Note: the PDK is modified. The flow below ran on IHP SG13G2 with a modified .lib file, in which the cells' delays, pin capacitances and power were randomly rescaled. The results are therefore not those of the original IHP SG13G2. The other PDK files (.lef, .gds, wire RC) are unchanged.

==> src/rtl/m16_pkg.sv <==
// Shared types and defaults for the ping-pong frame memory write side.
package m16_pkg;

  localparam int DATA_W = 12;
  localparam int ADDR_W = 8;
  localparam logic [DATA_W-1:0] FILL_WORD = 12'h000;

  typedef enum logic {
    WAIT = 1'b0,
    DONE = 1'b1
  } wr_state_t;

  function automatic logic [7:0] sat_inc8(input logic [7:0] v);
    sat_inc8 = (v == 8'hFF) ? v : v + 8'd1;
  endfunction

endpackage

==> src/rtl/frame_buf_writer_slot_timer.sv <==
// Per-slot wait budget: reloads to TMO-1, counts down while enabled and
// flags expiry in the last allowed cycle of the slot.
module slot_timer #(
  parameter int TMO = 32
) (
  input  logic clk,
  input  logic reset,
  input  logic clear_i,
  input  logic en_i,
  output logic expire_o
);

  localparam int CNT_W = $clog2(TMO + 1);
  localparam logic [CNT_W-1:0] LOAD = CNT_W'(TMO - 1);

  logic [CNT_W-1:0] cnt_q;
  logic [CNT_W-1:0] cnt_d;

  // Next count: reload on clear, otherwise decrement towards zero while enabled.
  always_comb begin
    cnt_d = cnt_q;
    if (clear_i) begin
      cnt_d = LOAD;
    end else if (en_i && (cnt_q != {CNT_W{1'b0}})) begin
      cnt_d = cnt_q - {{(CNT_W-1){1'b0}}, 1'b1};
    end else begin
      cnt_d = cnt_q;
    end
  end

  // Counter register.
  always_ff @(posedge clk) begin
    if (reset) begin
      cnt_q <= LOAD;
    end else begin
      cnt_q <= cnt_d;
    end
  end

  assign expire_o = en_i && (cnt_q == {CNT_W{1'b0}});

endmodule

==> src/rtl/frame_buf_writer.sv <==
// Fills the frame-memory bank the serial generator is not reading, one slot
// per address with fixed source commutation and filler on source timeout.
module frame_buf_writer #(
  parameter int N_SRC = 4,
  parameter int DATA_W = m16_pkg::DATA_W,
  parameter int ADDR_W = m16_pkg::ADDR_W,
  parameter int TMO = 32,
  parameter logic [DATA_W-1:0] FILL_WORD = m16_pkg::FILL_WORD
) (
  input  logic                    clk,
  input  logic                    reset,
  input  logic                    iSwitch,
  input  logic [N_SRC-1:0]        iReq,
  input  logic [N_SRC*DATA_W-1:0] iData,
  output logic [N_SRC-1:0]        oAck,
  output logic                    oWrEn,
  output logic [ADDR_W:0]         oWrAddr,
  output logic [DATA_W-1:0]       oWrData,
  output logic                    oBankReady,
  output logic                    oMiss,
  output logic                    oLate,
  output logic [7:0]              oMissCnt
);

  import m16_pkg::*;

  localparam int SEL_W = $clog2(N_SRC);

  wr_state_t          state_q, state_d;
  logic               sw_q, sw_d;
  logic [ADDR_W-1:0]  addr_q, addr_d;
  logic [7:0]         miss_acc_q, miss_acc_d;
  logic [N_SRC-1:0]   ack_q, ack_d;
  logic               wr_en_q, wr_en_d;
  logic [ADDR_W:0]    wr_addr_q, wr_addr_d;
  logic [DATA_W-1:0]  wr_data_q, wr_data_d;
  logic               ready_q, ready_d;
  logic               miss_q, miss_d;
  logic               late_q, late_d;
  logic [7:0]         miss_cnt_q, miss_cnt_d;

  logic               toggle_s;
  logic [SEL_W-1:0]   src_s;
  logic               req_s;
  logic [DATA_W-1:0]  data_s;
  logic               open_s;
  logic               grant_s;
  logic               expire_s;
  logic               timeout_s;
  logic               timer_en_s;
  logic               timer_clr_s;

  // A toggle pre-empts any grant or timeout in the same cycle.
  assign toggle_s    = (iSwitch != sw_q);
  assign src_s       = addr_q[SEL_W-1:0];
  assign req_s       = iReq[src_s];
  assign open_s      = (state_q == WAIT) && !toggle_s;
  assign grant_s     = open_s && req_s;
  assign timer_en_s  = open_s && !req_s;
  assign timeout_s   = expire_s;
  assign timer_clr_s = toggle_s || grant_s || timeout_s;

  slot_timer #(.TMO(TMO)) u_timer (
    .clk      (clk),
    .reset    (reset),
    .clear_i  (timer_clr_s),
    .en_i     (timer_en_s),
    .expire_o (expire_s)
  );

  // Word of the source owning the current slot.
  always_comb begin
    data_s = {DATA_W{1'b0}};
    for (int s = 0; s < N_SRC; s++) begin
      data_s = (src_s == SEL_W'(s)) ? iData[s*DATA_W +: DATA_W] : data_s;
    end
  end

  // Next-state and registered-output logic.
  always_comb begin
    state_d    = state_q;
    sw_d       = sw_q;
    addr_d     = addr_q;
    miss_acc_d = miss_acc_q;
    miss_cnt_d = miss_cnt_q;
    ack_d      = {N_SRC{1'b0}};
    wr_en_d    = 1'b0;
    wr_addr_d  = {(ADDR_W+1){1'b0}};
    wr_data_d  = {DATA_W{1'b0}};
    miss_d     = 1'b0;
    late_d     = 1'b0;
    ready_d    = (state_q == DONE) && !toggle_s;

    if (toggle_s) begin
      sw_d       = iSwitch;
      miss_cnt_d = miss_acc_q;
      miss_acc_d = 8'd0;
      addr_d     = {ADDR_W{1'b0}};
      state_d    = WAIT;
      late_d     = (state_q == WAIT);
    end else if (grant_s || timeout_s) begin
      wr_en_d   = 1'b1;
      wr_addr_d = {~sw_q, addr_q};
      addr_d    = addr_q + {{(ADDR_W-1){1'b0}}, 1'b1};
      if (addr_q == {ADDR_W{1'b1}}) begin
        state_d = DONE;
      end else begin
        state_d = state_q;
      end
      if (grant_s) begin
        wr_data_d = data_s;
        ack_d     = {{(N_SRC-1){1'b0}}, 1'b1} << src_s;
      end else begin
        wr_data_d  = FILL_WORD;
        miss_d     = 1'b1;
        miss_acc_d = sat_inc8(miss_acc_q);
      end
    end else begin
      state_d = state_q;
    end
  end

  // State and output registers; reset re-aligns to the bank being read.
  always_ff @(posedge clk) begin
    if (reset) begin
      state_q    <= WAIT;
      sw_q       <= iSwitch;
      addr_q     <= {ADDR_W{1'b0}};
      miss_acc_q <= 8'd0;
      miss_cnt_q <= 8'd0;
      ack_q      <= {N_SRC{1'b0}};
      wr_en_q    <= 1'b0;
      wr_addr_q  <= {(ADDR_W+1){1'b0}};
      wr_data_q  <= {DATA_W{1'b0}};
      ready_q    <= 1'b0;
      miss_q     <= 1'b0;
      late_q     <= 1'b0;
    end else begin
      state_q    <= state_d;
      sw_q       <= sw_d;
      addr_q     <= addr_d;
      miss_acc_q <= miss_acc_d;
      miss_cnt_q <= miss_cnt_d;
      ack_q      <= ack_d;
      wr_en_q    <= wr_en_d;
      wr_addr_q  <= wr_addr_d;
      wr_data_q  <= wr_data_d;
      ready_q    <= ready_d;
      miss_q     <= miss_d;
      late_q     <= late_d;
    end
  end

  assign oAck       = ack_q;
  assign oWrEn      = wr_en_q;
  assign oWrAddr    = wr_addr_q;
  assign oWrData    = wr_data_q;
  assign oBankReady = ready_q;
  assign oMiss      = miss_q;
  assign oLate      = late_q;
  assign oMissCnt   = miss_cnt_q;

endmodule

==> config.mk <==
export PLATFORM = ihp-sg13g2
export DESIGN_NAME = frame_buf_writer
export DESIGN_NICKNAME = d
export VERILOG_FILES = /design/src/rtl/m16_pkg.sv /design/src/rtl/frame_buf_writer_slot_timer.sv /design/src/rtl/frame_buf_writer.sv
export SDC_FILE = /design/constraint.sdc
export NUM_CORES = 1
export LEC_CHECK = 0
export ABC_AREA = 1
export BUFFER_PORTS_ARGS = -buffer_cell sg13g2_buf_2
export CAP_MARGIN = 20
export CORE_MARGIN = 25
export CORE_UTILIZATION = 48
export DETAILED_ROUTE_END_ITERATION = 7
export LIB_FILES = /design/modified/sg13g2_stdcell_typ_1p20V_25C.lib
export PLACE_DENSITY = 0.79
export SLEW_MARGIN = 25
export SYNTH_ARGS = -nofsm -noshare
export SYNTH_HDL_FRONTEND = slang
export SYNTH_SLANG_ARGS = --single-unit
==> constraint.sdc <==
create_clock -name clk -period 0.8 [get_ports clk]
set_input_delay 0.08 -clock clk [delete_from_list [all_inputs] [get_ports clk]]
set_output_delay 0.08 -clock clk [all_outputs]
set_load 0.1 [all_outputs]
==> ihp-sg13g2_excerpts/config.mk <==
# Excerpt of ihp-sg13g2/config.mk
# A value set with ?= is a default, which the design's own settings replace.
export DONT_USE_CELLS += \
sg13g2_lgcp_1 \
sg13g2_sighold \
sg13g2_slgcp_1 \
sg13g2_dfrbp_2
export CORE_MARGIN ?= 17.5
export PLACE_DENSITY ?= 0.65
export MIN_ROUTING_LAYER    ?= Metal2
export MAX_ROUTING_LAYER    ?= Metal5
==> ihp-sg13g2_excerpts/tech.lef <==
# Excerpt of ihp-sg13g2/lef/sg13g2_tech.lef
LAYER Metal1
  TYPE ROUTING ;
  DIRECTION HORIZONTAL ;
  PITCH 0.42 ;
  WIDTH 0.16 ;
END Metal1
LAYER Metal2
  TYPE ROUTING ;
  DIRECTION VERTICAL ;
  PITCH 0.48 ;
  WIDTH 0.20 ;
END Metal2
LAYER Metal3
  TYPE ROUTING ;
  DIRECTION HORIZONTAL ;
  PITCH 0.42 ;
  WIDTH 0.20 ;
END Metal3
LAYER Metal4
  TYPE ROUTING ;
  DIRECTION VERTICAL ;
  PITCH 0.48 ;
  WIDTH 0.20 ;
END Metal4
LAYER Metal5
  TYPE ROUTING ;
  DIRECTION HORIZONTAL ;
  PITCH 0.42 ;
  WIDTH 0.20 ;
END Metal5
# Excerpt of ihp-sg13g2/lef/sg13g2_stdcell.lef
SITE CoreSite
  CLASS CORE ;
  SIZE 0.48 BY 3.78 ;
END CoreSite
==> ihp-sg13g2_excerpts/setRC.tcl <==
# Excerpt of ihp-sg13g2/setRC.tcl
# kohm/um and pF/um, for estimates until the routed wires are extracted.
set_layer_rc -layer Metal2 -resistance 2.53519E-03 -capacitance 1.69121E-04
set_layer_rc -layer Metal3 -resistance 1.54329E-03 -capacitance 1.82832E-04
set_layer_rc -layer Metal4 -resistance 6.31424E-04 -capacitance 1.66454E-04
set_layer_rc -layer Metal5 -resistance 6.84051E-04 -capacitance 8.57431E-05
set_wire_rc -signal -resistance 2.07259E-03 -capacitance 1.73072E-04
set_wire_rc -clock -resistance 2.48603E-03 -capacitance 1.44812E-04
==> ihp-sg13g2_excerpts/modified/cells.lib <==
/* Modified .lib (not the original IHP SG13G2 values) */
/* Excerpt of the modified library that the flow read. It holds, for a selection of cell families,
   the type with the most instances after synthesis of run 1. Some cells of the worst setup path
   after synthesis of run 1 are included. Some of that path's arcs have their delay table, with only
   the index points near the path's slews and loads. Further tables are examples, with their first
   few index points only. Everything else is left out. */
/* /design/modified/sg13g2_stdcell_typ_1p20V_25C.lib (modified) */
library (sg13g2_stdcell_typ_1p20V_25C) {
  delay_model : table_lookup;
  capacitive_load_unit (1,pf);
  leakage_power_unit : "1pW";
  time_unit : "1ns";
  voltage_unit : "1V";
  nom_voltage : 1.2;
  power_lut_template (POWER_7x7ds1) {
    variable_1 : input_transition_time;
    variable_2 : total_output_net_capacitance;
  }
  lu_table_template (TIMING_DELAY_7x7ds1) {
    variable_1 : input_net_transition;
    variable_2 : total_output_net_capacitance;
  }
  power_lut_template (passive_POWER_7x1ds1) {
    variable_1 : input_transition_time;
  }
  cell (sg13g2_a21oi_1) {
    area : 9.072;
    cell_leakage_power : 135.083;
    pin (Y) {
      direction : "output";
      function : "!((A1*A2)+B1)";
      max_capacitance : 0.3;
      timing () {
        related_pin : "A1";
        timing_sense : negative_unate;
        timing_type : combinational;
        cell_fall (TIMING_DELAY_7x7ds1) {
          index_1 ("0.0186, 0.0966");
          index_2 ("0.001, 0.0234, 0.039");
          values ( \
            "0.0272462, 0.0926511, 0.136829", \
            "0.0473565, 0.121638, 0.166215" \
          );
        }
      }
    }
    pin (A1) {
      direction : "input";
      capacitance : 0.0030742;
    }
    pin (A2) {
      direction : "input";
      capacitance : 0.00311048;
    }
    pin (B1) {
      direction : "input";
      capacitance : 0.00293586;
    }
  }
  cell (sg13g2_buf_1) {
    area : 7.2576;
    cell_leakage_power : 88.2536;
    pin (X) {
      direction : "output";
      function : "A";
      max_capacitance : 0.3;
      timing () {
        related_pin : "A";
        timing_sense : positive_unate;
        timing_type : combinational;
        cell_rise (TIMING_DELAY_7x7ds1) {
          index_1 ("0.0186, 0.0966");
          index_2 ("0.001, 0.0234, 0.039");
          values ( \
            "0.0417488, 0.0968646, 0.133468", \
            "0.0696984, 0.125352, 0.162015" \
          );
        }
      }
    }
    pin (A) {
      direction : "input";
      capacitance : 0.00219549;
    }
  }
  cell (sg13g2_dfrbpq_1) {
    area : 48.9888;
    cell_leakage_power : 311.415;
    pin (Q) {
      direction : "output";
      function : "IQ";
      max_capacitance : 0.3;
      timing () {
        related_pin : "CLK";
        timing_sense : non_unate;
        timing_type : rising_edge;
        cell_rise (TIMING_DELAY_7x7ds1) {
          index_1 ("0.0186, 0.0966");
          index_2 ("0.0234, 0.039");
          values ( \
            "0.17946, 0.214546", \
            "0.210359, 0.245539" \
          );
        }
      }
    }
    pin (CLK) {
      direction : "input";
      capacitance : 0.0025758;
      internal_power () {
        rise_power (passive_POWER_7x1ds1) {
          index_1 ("0.0186, 0.0966, 0.174");
          values ( \
            "0.0143608, 0.0138587, 0.013893" \
          );
        }
      }
    }
    pin (D) {
      direction : "input";
      capacitance : 0.00132025;
    }
    pin (RESET_B) {
      direction : "input";
      capacitance : 0.00473059;
    }
    ff (IQ,IQN) {
      clear : "RESET_B'";
      clocked_on : "CLK";
      next_state : "D";
    }
  }
  cell (sg13g2_inv_1) {
    area : 5.4432;
    cell_leakage_power : 55.4428;
    pin (Y) {
      direction : "output";
      function : "!(A)";
      max_capacitance : 0.3;
      timing () {
        related_pin : "A";
        timing_sense : negative_unate;
        timing_type : combinational;
        cell_rise (TIMING_DELAY_7x7ds1) {
          index_1 ("0.0186, 0.0966");
          index_2 ("0.001, 0.0234, 0.039");
          values ( \
            "0.020976, 0.0865948, 0.1307", \
            "0.0406301, 0.129927, 0.175789" \
          );
        }
      }
    }
    pin (A) {
      direction : "input";
      capacitance : 0.00246601;
    }
  }
  cell (sg13g2_nand2_1) {
    area : 7.2576;
    cell_leakage_power : 101.557;
    pin (Y) {
      direction : "output";
      function : "!(A*B)";
      max_capacitance : 0.3;
      internal_power () {
        related_pin : "B";
        rise_power (POWER_7x7ds1) {
          index_1 ("0.0186, 0.0966");
          index_2 ("0.001, 0.0234");
          values ( \
            "0.0028005, 0.00301232", \
            "0.00258148, 0.00281688" \
          );
        }
      }
    }
    pin (A) {
      direction : "input";
      capacitance : 0.00259734;
    }
    pin (B) {
      direction : "input";
      capacitance : 0.00268031;
    }
  }
  cell (sg13g2_nand2_2) {
    area : 10.8864;
    pin (Y) {
      direction : "output";
      function : "!(A*B)";
      max_capacitance : 0.6;
      timing () {
        related_pin : "A";
        timing_sense : negative_unate;
        timing_type : combinational;
        cell_fall (TIMING_DELAY_7x7ds1) {
          index_1 ("0.0186, 0.0966, 0.174, 0.3294");
          index_2 ("0.001, 0.0468, 0.078");
          values ( \
            "0.0188761, 0.0873712, 0.13259", \
            "0.0330917, 0.115522, 0.16129", \
            "0.0411124, 0.139973, 0.188549", \
            "0.0519081, 0.178444, 0.235229" \
          );
        }
      }
    }
    pin (A) {
      direction : "input";
      capacitance : 0.00503246;
    }
    pin (B) {
      direction : "input";
      capacitance : 0.00514182;
    }
  }
  cell (sg13g2_nor2_1) {
    area : 7.2576;
    cell_leakage_power : 48.0956;
    pin (Y) {
      direction : "output";
      function : "!(A+B)";
      max_capacitance : 0.3;
    }
    pin (A) {
      direction : "input";
      capacitance : 0.00307109;
    }
    pin (B) {
      direction : "input";
      capacitance : 0.00294825;
    }
  }
  cell (sg13g2_nor2_2) {
    area : 10.8864;
    pin (Y) {
      direction : "output";
      function : "!(A+B)";
      max_capacitance : 0.3;
      timing () {
        related_pin : "B";
        timing_sense : negative_unate;
        timing_type : combinational;
        cell_rise (TIMING_DELAY_7x7ds1) {
          index_1 ("0.0186, 0.0966");
          index_2 ("0.0234, 0.039");
          values ( \
            "0.10031, 0.146425", \
            "0.134574, 0.181724" \
          );
        }
      }
    }
    pin (A) {
      direction : "input";
      capacitance : 0.00586135;
    }
    pin (B) {
      direction : "input";
      capacitance : 0.00566036;
    }
  }
  cell (sg13g2_o21ai_1) {
    area : 9.072;
    cell_leakage_power : 81.0496;
    pin (Y) {
      direction : "output";
      function : "!((A1+A2)*B1)";
      max_capacitance : 0.3;
      timing () {
        related_pin : "A1";
        timing_sense : negative_unate;
        timing_type : combinational;
        cell_rise (TIMING_DELAY_7x7ds1) {
          index_1 ("0.0186, 0.0966");
          index_2 ("0.001, 0.0234, 0.039");
          values ( \
            "0.0561469, 0.187847, 0.278027", \
            "0.0800926, 0.215067, 0.305484" \
          );
        }
      }
      internal_power () {
        related_pin : "B1";
        rise_power (POWER_7x7ds1) {
          index_1 ("0.0186, 0.0966");
          index_2 ("0.001, 0.0234, 0.039");
          values ( \
            "0.00189875, 0.00247455, 0.002466", \
            "0.0017268, 0.00220992, 0.00225361" \
          );
        }
      }
    }
    pin (A1) {
      direction : "input";
      capacitance : 0.00262981;
    }
    pin (A2) {
      direction : "input";
      capacitance : 0.00260567;
    }
    pin (B1) {
      direction : "input";
      capacitance : 0.00250351;
    }
  }
  cell (sg13g2_tiehi) {
    area : 7.2576;
    cell_leakage_power : 35.4203;
    pin (L_HI) {
      direction : "output";
      function : "1";
    }
  }
  cell (sg13g2_xnor2_1) {
    area : 14.5152;
    cell_leakage_power : 112.965;
    pin (Y) {
      direction : "output";
      function : "!(A^B)";
      max_capacitance : 0.3;
      timing () {
        related_pin : "A";
        timing_sense : non_unate;
        timing_type : combinational;
        cell_rise (TIMING_DELAY_7x7ds1) {
          index_1 ("0.0186, 0.0966");
          index_2 ("0.001, 0.0234, 0.039");
          values ( \
            "0.0397092, 0.136083, 0.201733", \
            "0.0598146, 0.159566, 0.225482" \
          );
        }
      }
    }
    pin (A) {
      direction : "input";
      capacitance : 0.00640884;
    }
    pin (B) {
      direction : "input";
      capacitance : 0.00580067;
    }
  }
}
(results with the modified .lib)
Word-level counts from Yosys, hierarchy flattened
Index checks and enable logic that the tools add are counted. Widths: inputs -> output; s select.

Register bits after elaboration: 61. Input bits: 55. Output and inout bits: 37. Logic and storage cells: 62.

Add/subtract/negate cells: 3. $lt $le $gt $ge: 1. Equal/unequal tests: 6. Shifts and indexed selects: 1. Muxes and demuxes: 10. Bitwise gates (word level): 6. Reductions and logical operators: 22.

Operator list (number): $mux 12 (4); $add 8x1->8 const B (2); $eq 8x8->1 const B (2); $logic_and 1x1->1 (6); $logic_not 6->1 (1); $not 1->1 (6); $reduce_bool 6->1 (1); $reduce_or 2->1 (3); $sub 6x1->6 const B (1); $mux 1 (5); $eq 2x2->1 const B (2); $reduce_or 4->1 (1); $shl 1x2->4 const A (1); $logic_or 1x1->1 (3); $lt 2x3->1 const B (1); $reduce_and 3->1 (1); $reduce_or 3->1 (1); $bmux 1 s2 (1); $eq 2x1->1 const B (1); $logic_not 1->1 (2); $logic_not 2->1 (1); $reduce_and 2->1 (1); $reduce_bool 2->1 (1); $ne 1x1->1 (1).

Longest topological paths before layout
Gate-level depths: netlist of run 1.

Depth in word-level cells: 8. Gate-level depth with buffers: 11. Gate-level depth less buffers: 11.

Hierarchy
From an unflattened synthesis of run 1, not the netlist that was laid out.

Cells, all modules: 369. Area, all modules: 5417.8 um^2.

Modules (own cells, without submodules): frame_buf_writer (instances 1, cells each 322, area an instance 4784.6 um^2, sequential area each 2694.4 um^2); slot_timer (instances 1, cells each 47, area an instance 633.2 um^2, sequential area each 293.9 um^2).

Worst setup path after synthesis of run 1
No wires, ideal clock.

Kind: reg2reg. Start: reg addr_q[0]. End: reg miss_acc_q[4]. Library setup time: 97 ps. Arrival time: 649 ps. Data required time: 703 ps. Setup slack: 54 ps. Stages on the path, launching flop included: 10. Buffers on the path: 0. Period minus slack after synthesis: 746 ps. Cells stage by stage: dfrbpq_1 -> inv_4 -> nand3_1 -> nand2_2 -> inv_1 -> nand3b_1 -> nor2_2 -> nand2_2 -> nand2_1 -> a21oi_1.

Cells in the longest elaborated chain, start to end: 7. Elaborated cells on any way between the ends: 9. Those cells by class: mux (2); bitwise (1); reduce/logical (6).

Ends and longest elaborated chain: from (decl) (line frame_buf_writer.sv:31) `logic [ADDR_W-1:0] addr_q, addr_d;`; from (signal assigned) (line frame_buf_writer.sv:128) `addr_q <= {ADDR_W{1'b0}};`; from (signal assigned) (line frame_buf_writer.sv:141) `addr_q <= addr_d;`; $bmux 1 s2 (*) (line frame_buf_writer.sv:56) `assign req_s = iReq[src_s];`; $mux 1 (implied by the code) (*) (line frame_buf_writer.sv:56); $logic_not 1->1 (line frame_buf_writer.sv:59) `assign timer_en_s = open_s && !req_s;`; $logic_and 1x1->1 (line frame_buf_writer.sv:59); $logic_and 1x1->1 (line frame_buf_writer_slot_timer.sv:40) `assign expire_o = en_i && (cnt_q == {CNT_W{1'b0}});`; $logic_or 1x1->1 (line frame_buf_writer.sv:101) `end else if (grant_s || timeout_s) begin`; $reduce_and 3->1 (no source line) (*); to (signal assigned) (line frame_buf_writer.sv:142) `miss_acc_q <= miss_acc_d;`; to (decl) (line frame_buf_writer.sv:32) `logic [7:0] miss_acc_q, miss_acc_d;`.

Mark *: on every way between the ends. The rest lies on a longest branch, timed or not. The select of a mux whose other input is x is not followed. A chain may end at the register's enable or synchronous reset.

Final worst setup path of run 1
Start: reg addr_q[0]. End: reg ack_q[0] (netlist: oAck[0]).

Cells in the longest elaborated chain, start to end: 8. Elaborated cells on any way between the ends: 11. Those cells by class: shift (1); mux (2); bitwise (2); reduce/logical (6).

Ends and longest elaborated chain: $bmux 1 s2 (line frame_buf_writer.sv:56); $mux 1 (implied by the code) (line frame_buf_writer.sv:56); $logic_not 1->1 (line frame_buf_writer.sv:59); $logic_and 1x1->1 (line frame_buf_writer.sv:59); $logic_and 1x1->1 (line frame_buf_writer_slot_timer.sv:40); $logic_or 1x1->1 (line frame_buf_writer.sv:101); $not 1->1 (no source line); $reduce_or 4->1 (no source line); to (signal assigned) (line frame_buf_writer.sv:131) `ack_q <= {N_SRC{1'b0}};`; to (signal assigned) (line frame_buf_writer.sv:144) `ack_q <= ack_d;`; to (decl) (line frame_buf_writer.sv:33) `logic [N_SRC-1:0] ack_q, ack_d;`.

Several ways; a longest one is shown, not always the timed one. The select of a mux whose other input is x is not followed.

Use of the excerpt's cells after synthesis of run 1
Instances and area: nand2_1 (number 93, total area 675.0 um^2); inv_1 (number 72, total area 391.9 um^2); dfrbpq_1 (number 61, total area 2988.3 um^2); o21ai_1 (number 47, total area 426.4 um^2); a21oi_1 (number 19, total area 172.4 um^2); nor2_1 (number 8, total area 58.1 um^2); xnor2_1 (number 6, total area 87.1 um^2); nand2_2 (number 6, total area 65.3 um^2); buf_1 (number 6, total area 43.5 um^2); nor2_2 (number 5, total area 54.4 um^2); tiehi (number 1, total area 7.3 um^2); other types (12) (number 53, total area 547.9 um^2); total (number 377, total area 5517.6 um^2).

Cell delays on the worst setup path before layout of run 1
No wires, ideal clock.

Kind: reg2reg. Clock arrival at the launching flip-flop: 0.0000 ns.

Arcs: dfrbpq_1 (pins CLK to Q, edge in and out rise to rise, input slew 0.0000 ns, fanout 8, load 0.0318 pF, arc delay 0.1909 ns); inv_4 (pins A to Y, edge in and out rise to fall, input slew 0.1107 ns, fanout 5, load 0.0133 pF, arc delay 0.0464 ns); nand3_1 (pins A to Y, edge in and out fall to rise, input slew 0.0320 ns, fanout 1, load 0.0051 pF, arc delay 0.0286 ns); nand2_2 (pins A to Y, edge in and out rise to fall, input slew 0.0329 ns, fanout 3, load 0.0109 pF, arc delay 0.0368 ns); inv_1 (pins A to Y, edge in and out fall to rise, input slew 0.0318 ns, fanout 1, load 0.0028 pF, arc delay 0.0298 ns); nand3b_1 (pins B to Y, edge in and out rise to fall, input slew 0.0228 ns, fanout 2, load 0.0080 pF, arc delay 0.0681 ns); nor2_2 (pins B to Y, edge in and out fall to rise, input slew 0.0641 ns, fanout 9, load 0.0261 pF, arc delay 0.1285 ns); nand2_2 (pins A to Y, edge in and out rise to fall, input slew 0.1303 ns, fanout 6, load 0.0154 pF, arc delay 0.0647 ns); nand2_1 (pins A to Y, edge in and out fall to rise, input slew 0.0508 ns, fanout 1, load 0.0030 pF, arc delay 0.0259 ns); a21oi_1 (pins A1 to Y, edge in and out rise to fall, input slew 0.0224 ns, fanout 1, load 0.0013 pF, arc delay 0.0292 ns).

Arrival time: 0.6487 ns. Data required time: 0.7027 ns. Setup slack: 0.0539 ns.

(results with the modified .lib)
==> results of run 1 <==
-- metrics by stage --
step	power [W]	setup WS [ns]	hold slack (ns)	utilization
final	0.00838	-0.0263	0.0280	0.712
after CTS	0.00836	-0.00201	0.00443	0.691
after global routing	0.00864	-0.0817	0.0112	0.712
after global placement	0.00589	0.00318	0.169	0.650
after detailed placement	0.00590	-0.0134	0.171	0.650
after floorplan	0.00572	0.0539	0.174	-
-- cells in the final DEF, fill, tap and decap left out, types with 6 or more instances in the layout --
master / count
nand2_2: 20
buf_2: 104
nor2_2: 7
inv_1: 66
dfrbpq_1: 57
nand2_1: 79
nor2_1: 6
o21ai_1: 47
inv_2: 16
tiehi: 61
nand4_1: 6
nand3_1: 21
xnor2_1: 6
buf_1: 36
a21oi_1: 16
buf_8: 22
-- worst paths after layout --
path	end	cells after the start
setup / recovery	oAck[0]	10
hold / removal	oWrData[9]	5
setup reg to reg	oAck[0]	10
hold reg to reg	oWrAddr[4]	2
-- sequential cells by signal (all words and copies together) (netlist names) --
name / cells
oBankReady: 1
oWrEn: 1
oWrAddr: 9
oMissCnt: 8
oLate: 1
addr_q: 8
oMiss: 1
u_timer.cnt_q: 6
state_q: 1
miss_acc_q: 8
oAck: 4
sw_q: 1
oWrData: 12
-- power by group through the flow --
stage / Clock [W] / Sequential [W] / Combinational [W]
floorplan: 0 / 0.00554 / 0.000180
global placement: 0 / 0.00544 / 0.000454
detailed placement: 0 / 0.00544 / 0.000462
CTS: 0.00249 / 0.00540 / 0.000467
global route: 0.00267 / 0.00540 / 0.000561
finish: 0.00246 / 0.00540 / 0.000515
-- area by class of cell --
type                       count  area (um2)  area share
multi-input combinational    219        1970       0.254
timing repair buffer         148        1400       0.181
clock buffer                  20         419      0.0541
tie                           61         443      0.0572
sequential                    61        3000       0.387
inverter                      86         519      0.0670
-- critical path, cell delays in order, from the launching register on --
cell and delay (ns):
dfrbpq_2 0.16, inv_4 0.03, nand3_1 0.06, nand2_2 0.04, buf_1 0.05, o21ai_1 0.07, nor2_2 0.10, buf_2 0.08
buf_8 0.06, nand2_1 0.04, inv_2 0.04
-- routing by layer --
layer   GRT usage  wire length [um]  share of wire  vias to the layer above
Metal1          -                 -              -                     1577
Metal2      0.200              7790           0.63                     1196
Metal3     0.0841              4080           0.33                       60
Metal4    0.00150               502          0.041                        0
Metal5          0                 0              0                        -
-- cells by family (layout without fill, tap and decap cells) --
group	Yosys count	count (layout)
other	1	61
buffers and inverters	96	254
AOI/OAI and AO/OA	68	68
DFF	61	61
and+or+nand+nor	144	144
xor gates and xnor gates	7	7
-- repair_timing --
| item | in CTS | in global routing |
|---|---|---|
| gates resized for setup | 2 | 38 |
| setup buffers | 0 | 6 |
| hold endpoints to repair | 1 | 2 |
| hold buffers | 1 | 3 |
| pin swaps | 0 | 9 |
| setup endpoints to repair | 17 | 46 |
==> out/qor.yml, run 1 <==
status: "complete, but fails checks"
failed_checks: "fanout limit, setup timing"
dp_hpwl_um: 9600
clock_sinks: 61
startpoint: "addr_q[0]"
grt_pass1_vias: 2860
fin_tns_setup_ns: -0.280
crit_type: "reg -> reg"
track_usage: 0.0679
stdcell_count: 595
timing.slew.headroom: 0.923
fin_area_mm2: 0.00774
cts_tree: "built"
drive_gt1_frac: 0.311
first_pass_iters: 5
reg2reg_slack_ns: -0.03
numPlacedInstances: 565
crit_path_end_kind: "flip-flop"
p_sw_w: 0.00114
fp.dieH_um: 157
worst_pin_slew_ns: 0.193
detail_route.iter0.violations: 196
rows: 27
root_buffer: "buf_4"
synth_xor_area_frac: 0.0184
post_synth.cell_area_avg_um2: 14.6
port_buffers: 91
yosysMostFrequentCell: "nand2_1"
numCtsBuffers: 17
die-width_um: 157
power_density_mw_per_mm2: 1080
internal_power_w: 0.00724
nets: 649
antenna_found_initial: 0
power_frac_seq: 0.645
ioPinCount: 92
cts_max_path_buffers: 2
final-setup-viol-count: 23
finalMaxSlewViolations: 0
hp-start: "iData[45]"
fin_crit_sh: 1.03
wl_per_cell_um: 20.8
gp_congestion: 0.533
synth-simple-area-share: 0.211
synth_seq_area_share: 0.542
finalHoldViolCount: 0
initial_utilization: 0.507
grt_overflow: 0
placed_area_mm2: 0.00707
grt_max_degree: 17
h-tree-depth: 4
worstPathMaxFanout: 8
path_clk_slew_ns: 0.03
syn_inst: 377
synth_compound_area_frac: 0.114
core-area_mm2: 0.0109
power.share.clock: 0.294
r2r-start: "addr_q[0]"
synthMuxAreaShare: 0
cap_violations: 0
power.leakage_nw: 167
num_antenna_cells: 0
synth_top_cell_by_area: "dfrbpq_1"
synth-main-ff-cell: "dfrbpq_1"
ant_nets: 0
skew_ns: 0.00244
synth_area_leaders: "dfrbpq_1 54%, nand2_1 12%, o21ai_1 7.7%, inv_1 7.1%, nand3_1 3.5%"
synth_top_cell_area_share: 0.542
dieArea_mm2: 0.0247
synth-seq-cells: 61
drcViolationCount: 0
fillCellCount: 538
drv_fanout: 1
area_growth_pct: 40.3
irDropWorstVdd_uv: 14600
max_freq_mhz: 1210
grt_pass1_wl_um: 18200
num_vias: 2833
startpoint_type: "flip-flop"
layout_setup_ws_ns: -0.0263
p_comb_frac: 0.061
synth.distinct_cells: 23
drt-total-wl_um: 12400
rsz0062_at_grt: "true"
synth_common_cells: "93 x nand2_1, 72 x inv_1, 61 x dfrbpq_1"
tapcell.inserted: 0
clock_latency_ns: 0.27
syn_area_mm2: 0.00552
worst_hold_path_type: "in -> reg"
crit_required_ns: 0.97
p_sw_frac: 0.136
worstPathArrival_ns: 1.00
yosysWarnings: 1
final.min_clock_period_ns: 0.826
vias_per_cell: 4.76
synth_comb_area_leader: "simple AND/OR/NAND/NOR gates"
(Power assumes the default switching activity.)
==> run 2, diff against run 1 <==
--- a/config.mk
+++ b/config.mk
@@ -13,7 +13,9 @@
 export DETAILED_ROUTE_END_ITERATION = 7
 export LIB_FILES = /design/modified/sg13g2_stdcell_typ_1p20V_25C.lib
 export PLACE_DENSITY = 0.79
+export SETUP_SLACK_MARGIN = 0.4
 export SLEW_MARGIN = 25
 export SYNTH_ARGS = -nofsm -noshare
 export SYNTH_HDL_FRONTEND = slang
+export SYNTH_HIERARCHICAL = 1
 export SYNTH_SLANG_ARGS = --single-unit
(results with the modified .lib)
==> out/qor.yml, run 2 <==
cts_max_path_buffers: 2  # unchanged
final_cell_mix: "82 x buf_1, 78 x buf_2, 61 x tiehi"  # was 104 x buf_2, 79 x nand2_1, 66 x inv_1
power.leakage_nw: 153  # was 167 nW
layout_setup_ws_ns: -0.464  # was -0.0263 ns
root_buffer: "buf_4"  # unchanged
clock_latency_ns: 0.28  # was 0.27 ns
cpPeakStageDelay_ns: 0.18  # was 0.16 ns
failed_checks: "fanout limit, setup timing"  # unchanged
final_common_cell: "buf_1"  # was buf_2
synth_common_cells: "93 x nand2_1, 70 x inv_1, 61 x dfrbpq_1"  # was 93 x nand2_1, 72 x inv_1, 61 x dfrbpq_1
synth-seq-cells: 61  # unchanged
drcViolationCount: 0  # unchanged
fillCellCount: 187  # was 538
wl_per_cell_um: 40.1  # was 20.8 um
yosysWarnings: 4  # was 1
post_synth.cell_area_avg_um2: 14.7  # was 14.6 um2
grt_pass1_vias: 3786  # was 2,860
critPathBufInv: 7  # was 5
rows: 27  # unchanged
crit_path_top_delay_cell: "dfrbpq_2"  # unchanged
num_vias: 4253  # was 2,833
crit_path_end_kind: "flip-flop"  # unchanged
port_buffers: 91  # unchanged
worst_pin_slew_ns: 0.246  # was 0.193 ns
num_antenna_cells: 0  # unchanged
yosysMostFrequentCell: "nand2_1"  # unchanged
area_growth_pct: 85.3  # was 40.3%
reg2reg_slack_ns: -0.46  # was -0.03 ns
rsz0062_at_grt: "true"  # unchanged
cp_top_family: "simple AND/OR/NAND/NOR gates"  # was buffers and inverters
clock_sinks: 61  # unchanged
gp_congestion: 0.608  # was 0.533
detail_route.iter0.violations: 489  # was 196
syn_area_mm2: 0.00542  # was 0.00552 mm2
ioPinCount: 92  # unchanged
worstPathArrival_ns: 1.43  # was 1.00 ns
skew_ns: 0.00587  # was 0.00244 ns
crit_top_cell: "inv_4"
wl_metal3_um: 10200  # was 4080 um
track_usage: 0.117  # was 0.0679
numCtsBuffers: 17  # unchanged
nets: 698  # was 649
tapcell.inserted: 0  # unchanged
worst_hold_path_type: "in -> reg"  # unchanged
synth_area_leaders: "dfrbpq_1 55%, nand2_1 12%, inv_1 7.0%, nand3_1 4.9%, o21ai_1 4.0%"  # was dfrbpq_1 54%, nand2_1 12%, o21ai_1 7.7%, inv_1 7.1%, nand3_1 3.5%
placed_area_mm2: 0.00726  # was 0.00707 mm2
dp_hpwl_um: 9870  # was 9600 um
first_pass_iters: 5  # unchanged
final-setup-viol-count: 59  # was 23
synth_seq_area_share: 0.552  # was 0.542
crit_required_ns: 0.96  # was 0.97 ns
synth_top_cell_by_area: "dfrbpq_1"  # unchanged
irDropWorstVdd_uv: 11600  # was 14,600 uV
fin_area_mm2: 0.0100  # was 0.00774 mm2
wl_metal2_um: 11300  # was 7790 um
dieArea_mm2: 0.0244  # was 0.0247 mm2
die-width_um: 156  # was 157 um
syn_inst: 369  # was 377
finalHoldWorstSlack_ns: 0.00860  # was 0.0280 ns
status: "complete, but fails checks"  # unchanged
synth.distinct_cells: 24  # was 23
vias_per_cell: 6.49  # was 4.76
grt_pass1_wl_um: 30400  # was 18,200 um
antenna_found_initial: 0  # unchanged
post-route-util: 0.932  # was 0.712
synth_top_cell_area_share: 0.552  # was 0.542
worstPathCellList: "inv_8 > nand3_1 > nand2_1 > inv_2 > nand2b_2 > nand2b_2 > inv_4 > nor2b_2 > nand2_1 > inv_2 > inv_4 > nand2_2 > inv_4 > nand2_2 > nor2_2 > buf_2 > nand3_1"  # was inv_4 > nand3_1 > nand2_2 > buf_1 > o21ai_1 > nor2_2 > buf_2 > buf_8 > nand2_1 > inv_2
worstPathMaxFanout: 5  # was 8
drt-total-wl_um: 26300  # was 12,400 um
fin_crit_sh: 1.58  # was 1.03
path_clk_slew_ns: 0.03  # about the same
largest_register_ffs: 12  # unchanged
grt_max_degree: 17  # unchanged
initial_utilization: 0.503  # was 0.507
core-area_mm2: 0.0108  # was 0.0109 mm2
finalHoldViolCount: 0  # unchanged
ant_nets: 0  # unchanged
h-tree-depth: 4  # unchanged
max_freq_mhz: 791  # was 1210 MHz
final.min_clock_period_ns: 1.26  # was 0.826 ns
drv_fanout: 1  # unchanged
fp.dieH_um: 156  # was 157 um
startpoint_type: "flip-flop"  # unchanged
synth-main-ff-cell: "dfrbpq_1"  # unchanged
timing.slew.headroom: 0.902  # was 0.923
wl_metal4_um: 4690  # was 502 um
crit_type: "reg -> reg"  # unchanged
cts_tree: "built"  # unchanged
power_density_mw_per_mm2: 914  # was 1080 mW/mm2
grt_overflow: 0  # unchanged
drive_gt1_frac: 0.476  # was 0.311
cap_violations: 0  # unchanged
finalMaxSlewViolations: 0  # unchanged
-- run 2: cell types whose count changed after synthesis, moves of 3 or more --
cell	change
a221oi_1	+4
nor2_2	-3
nor2b_1	+4
inv_4	+3
o21ai_1	-23
a21oi_1	-3
nand3_1	+8
nor2_1	+15
inv_2	-9
-- run 2: metal layers --
metal | global-route usage | up-vias | share of wire
Metal5 | 0 | - | 0.0014
Metal4 | 0.0232 | 13 | 0.18
Metal3 | 0.153 | 507 | 0.39
Metal2 | 0.314 | 2052 | 0.43
Metal1 | - | 1681 | -
-- run 2: final cells by class --
class,instances,area [um2],area share
clock buffer,31,499,0.0497
inverter,78,552,0.0549
multi-input combinational,221,2220,0.221
sequential,61,3060,0.304
tie,61,443,0.0441
timing repair buffer,203,3270,0.326
-- run 2: timing repair --
item,4_1_cts,5_1_grt
endpoints found under the setup margin,97,97
endpoints found under the hold margin,4,0
resized for setup,157,97
setup buffers,35,15
hold buffers,3,0
pin swaps,23,25
-- run 2: final timing paths --
kind,start,endpoint,cells after the start
setup / recovery,addr_q[0],u_timer/cnt_q[2],17
hold / removal,iData[4],oWrData[4],3
setup reg to reg,addr_q[0],u_timer/cnt_q[2],17
hold reg to reg,addr_q[6],oWrAddr[6],2
-- run 2: worst reg2reg max path: cells and delay by family, from the launching register on --
family / cells / stage delay [ns]
buffers and inverters: 7 / 0.32
flip-flops: 1 / 0.18
AND/OR/NAND/NOR: 10 / 0.64
-- run 2: kinds of logic after synthesis --
family,share of synthesized area
compound gates,0.0804
xor+xnor,0.0188
buf+inv,0.0968
simple gates,0.250
flops,0.552
other cells,0.00268
-- run 2: per-stage QoR --
step / worst slack (ns) / instances / total power (W) / setup TNS [ns]
2_1_floorplan: -0.247 / 428 / 0.00575 / -6.38
3_3_place_gp: -0.196 / 571 / 0.00594 / -5.86
3_5_place_dp: -0.242 / 571 / 0.00595 / -7.33
4_1_cts: -0.224 / 640 / 0.00881 / -9.60
5_1_grt: -0.513 / 655 / 0.00931 / -24.31
6_report: -0.464 / 655 / 0.00918 / -21.18
-- run 2: power breakdown --
group	internal, W	switching (W)	total [W]
logic	0.000411	0.000455	0.000866
registers	0.00541	0.0000297	0.00543
clock network	0.00181	0.00107	0.00288
==> run 3, diff against run 2 <==
--- a/config.mk
+++ b/config.mk
@@ -13,7 +13,7 @@
 export DETAILED_ROUTE_END_ITERATION = 7
 export LIB_FILES = /design/modified/sg13g2_stdcell_typ_1p20V_25C.lib
 export PLACE_DENSITY = 0.79
-export SETUP_SLACK_MARGIN = 0.4
+export SETUP_SLACK_MARGIN = 0.02
 export SLEW_MARGIN = 25
 export SYNTH_ARGS = -nofsm -noshare
 export SYNTH_HDL_FRONTEND = slang
(results with the modified .lib)
==> out/qor.yml, run 3 (synthesis results as in run 2) <==
crit_type: "reg -> reg"  # unchanged
crit_required_ns: 0.98  # was 0.96 ns
cp_top_family: "simple AND/OR/NAND/NOR gates"  # unchanged
startpoint_type: "flip-flop"  # unchanged
fp.dieH_um: 156  # unchanged
die-width_um: 156  # unchanged
cpPeakStageDelay_ns: 0.15  # was 0.18 ns
grt_pass1_wl_um: 19900  # was 30,400 um
largest_register_ffs: 12  # unchanged
crit_path_end_kind: "flip-flop"  # unchanged
grt_overflow: 0  # unchanged
max_freq_mhz: 915  # was 791 MHz
drive_gt1_frac: 0.353  # was 0.476
num_antenna_cells: 0  # unchanged
worst_hold_path_type: "in -> reg"  # unchanged
post-route-util: 0.761  # was 0.932
cts_max_path_buffers: 2  # unchanged
wl_per_cell_um: 21.6  # was 40.1 um
grt_pass1_vias: 3021  # was 3,786
root_buffer: "buf_4"  # unchanged
power.leakage_nw: 157  # was 153 nW
h-tree-depth: 4  # unchanged
clock_latency_ns: 0.27  # was 0.28 ns
failed_checks: "fanout limit, setup timing"  # unchanged
finalHoldWorstSlack_ns: 0.0119  # was 0.00860 ns
cts_tree: "built"  # unchanged
wl_metal3_um: 5140  # was 10,200 um
skew_ns: 0.00701  # was 0.00587 ns
num_vias: 3089  # was 4,253
core-area_mm2: 0.0108  # unchanged
first_pass_iters: 4  # was 5
power_density_mw_per_mm2: 1060  # was 914 mW/mm2
finalHoldViolCount: 0  # unchanged
timing.slew.headroom: 0.921  # was 0.902
clock_sinks: 61  # unchanged
pre_cts_ws_ns: -0.263  # was -0.242 ns
layout_setup_ws_ns: -0.293  # was -0.464 ns
area_growth_pct: 51.4  # was 85.3%
ant_nets: 0  # unchanged
irDropWorstVdd_uv: 10900  # was 11,600 uV
dr.max_layer_used: "Metal4"  # was Metal5
track_usage: 0.0742  # was 0.117
rows: 27  # unchanged
crit_path_top_delay_cell: "dfrbpq_2"  # unchanged
critPathBufInv: 8  # was 7
wl_metal4_um: 747  # was 4690 um
worst_pin_slew_ns: 0.198  # was 0.246 ns
worstPathArrival_ns: 1.27  # was 1.43 ns
grt_max_degree: 17  # unchanged
final.min_clock_period_ns: 1.09  # was 1.26 ns
dieArea_mm2: 0.0244  # unchanged
worstPathCellList: "inv_4 > nand2b_1 > nand2_2 > inv_4 > nor2_2 > nand2b_1 > inv_4 > nor2b_2 > nand2_2 > inv_4 > inv_4 > nand2_2 > inv_4 > nor2_2 > buf_8 > nand2_2 > inv_2"  # was inv_8 > nand3_1 > nand2_1 > inv_2 > nand2b_2 > nand2b_2 > inv_4 > nor2b_2 > nand2_1 > inv_2 > inv_4 > nand2_2 > inv_4 > nand2_2 > nor2_2 > buf_2 > nand3_1
status: "complete, but fails checks"  # unchanged
drcViolationCount: 0  # unchanged
port_buffers: 91  # unchanged
gp_congestion: 0.604  # was 0.608
wl_metal2_um: 7580  # was 11,300 um
vias_per_cell: 4.96  # was 6.49
ioPinCount: 92  # unchanged
drv_fanout: 1  # unchanged
worstPathMaxFanout: 8  # was 5
antenna_found_initial: 0  # unchanged
final-setup-viol-count: 58  # was 59
final_cell_mix: "105 x buf_2, 62 x nand2_1, 61 x tiehi, 61 x buf_1, 58 x dfrbpq_1"  # was 82 x buf_1, 78 x buf_2, 61 x tiehi
detail_route.iter0.violations: 247  # was 489
final_common_cell: "buf_2"  # was buf_1
rsz0062_at_grt: "true"  # unchanged
nets: 665  # was 698
dp_hpwl_um: 10000  # was 9870 um
numCtsBuffers: 17  # unchanged
finalMaxSlewViolations: 0  # unchanged
drt-total-wl_um: 13500  # was 26,300 um
path_clk_slew_ns: 0.03  # about the same
tapcell.inserted: 0  # unchanged
crit_top_cell: "inv_4"  # unchanged
cap_violations: 0  # unchanged
initial_utilization: 0.503  # unchanged
fin_crit_sh: 1.37  # was 1.58
==> run 3: power by group <==
| group | switching, W | internal, W |
|---|---|---|
| clock network | 0.000869 | 0.00182 |
| registers | 0.00000921 | 0.00539 |
| logic | 0.000324 | 0.000268 |
==> run 3: final cells by class <==
cell class	instances	area [um2]
clock buffer	32	506
tie	61	443
timing repair buffer	170	1640
multi-input combinational	221	2100
fill	471	2580
inverter	78	510
sequential	61	2990
==> run 3: timing repair <==
action / CTS / global route
resized for setup: 36 / 45
pin swaps: 7 / 9
endpoints found under the setup margin: 57 / 59
hold endpoints to repair: 5 / 1
hold buffers: 7 / 1
setup buffers: 9 / 8
==> run 3: final timing paths <==
check                  from         end  slack [ns]  cells after the start
setup / recovery       sw_q  oWrAddr[6]       -0.29                     17
hold / removal        reset       oLate        0.01                      4
setup reg to reg       sw_q  oWrAddr[6]       -0.29                     17
hold reg to reg   addr_q[7]  oWrAddr[7]        0.22                      2
==> run 3: stage by stage <==
| stage | instance area [um2] | setup TNS [ns] | cells | total power (W) |
|---|---|---|---|---|
| after floorplan | 5890 | -6.40 | 428 | 0.00572 |
| after global placement | 7140 | -5.83 | 571 | 0.00590 |
| after detailed placement | 7140 | -8.49 | 571 | 0.00592 |
| after CTS | 7960 | -7.23 | 617 | 0.00866 |
| after global routing | 8200 | -14.67 | 623 | 0.00894 |
| final | 8200 | -9.91 | 623 | 0.00868 |
==> run 3: worst reg2reg max path, stage by stage, from the launching register on <==
cell,delay (ns)
dfrbpq_2,0.15
inv_4,0.03
nand2b_1,0.05
nand2_2,0.04
inv_4,0.03
nor2_2,0.07
nand2b_1,0.08
inv_4,0.03
nor2b_2,0.11
nand2_2,0.05
inv_4,0.03
inv_4,0.03
nand2_2,0.03
inv_4,0.03
nor2_2,0.08
buf_8,0.09
nand2_2,0.04
inv_2,0.02
==> run 3: layer usage <==
layer | GRT usage | vias up
Metal2 | 0.205 | 1358
Metal5 | 0 | -
Metal1 | - | 1625
Metal3 | 0.102 | 106
Metal4 | 0.00151 | 0
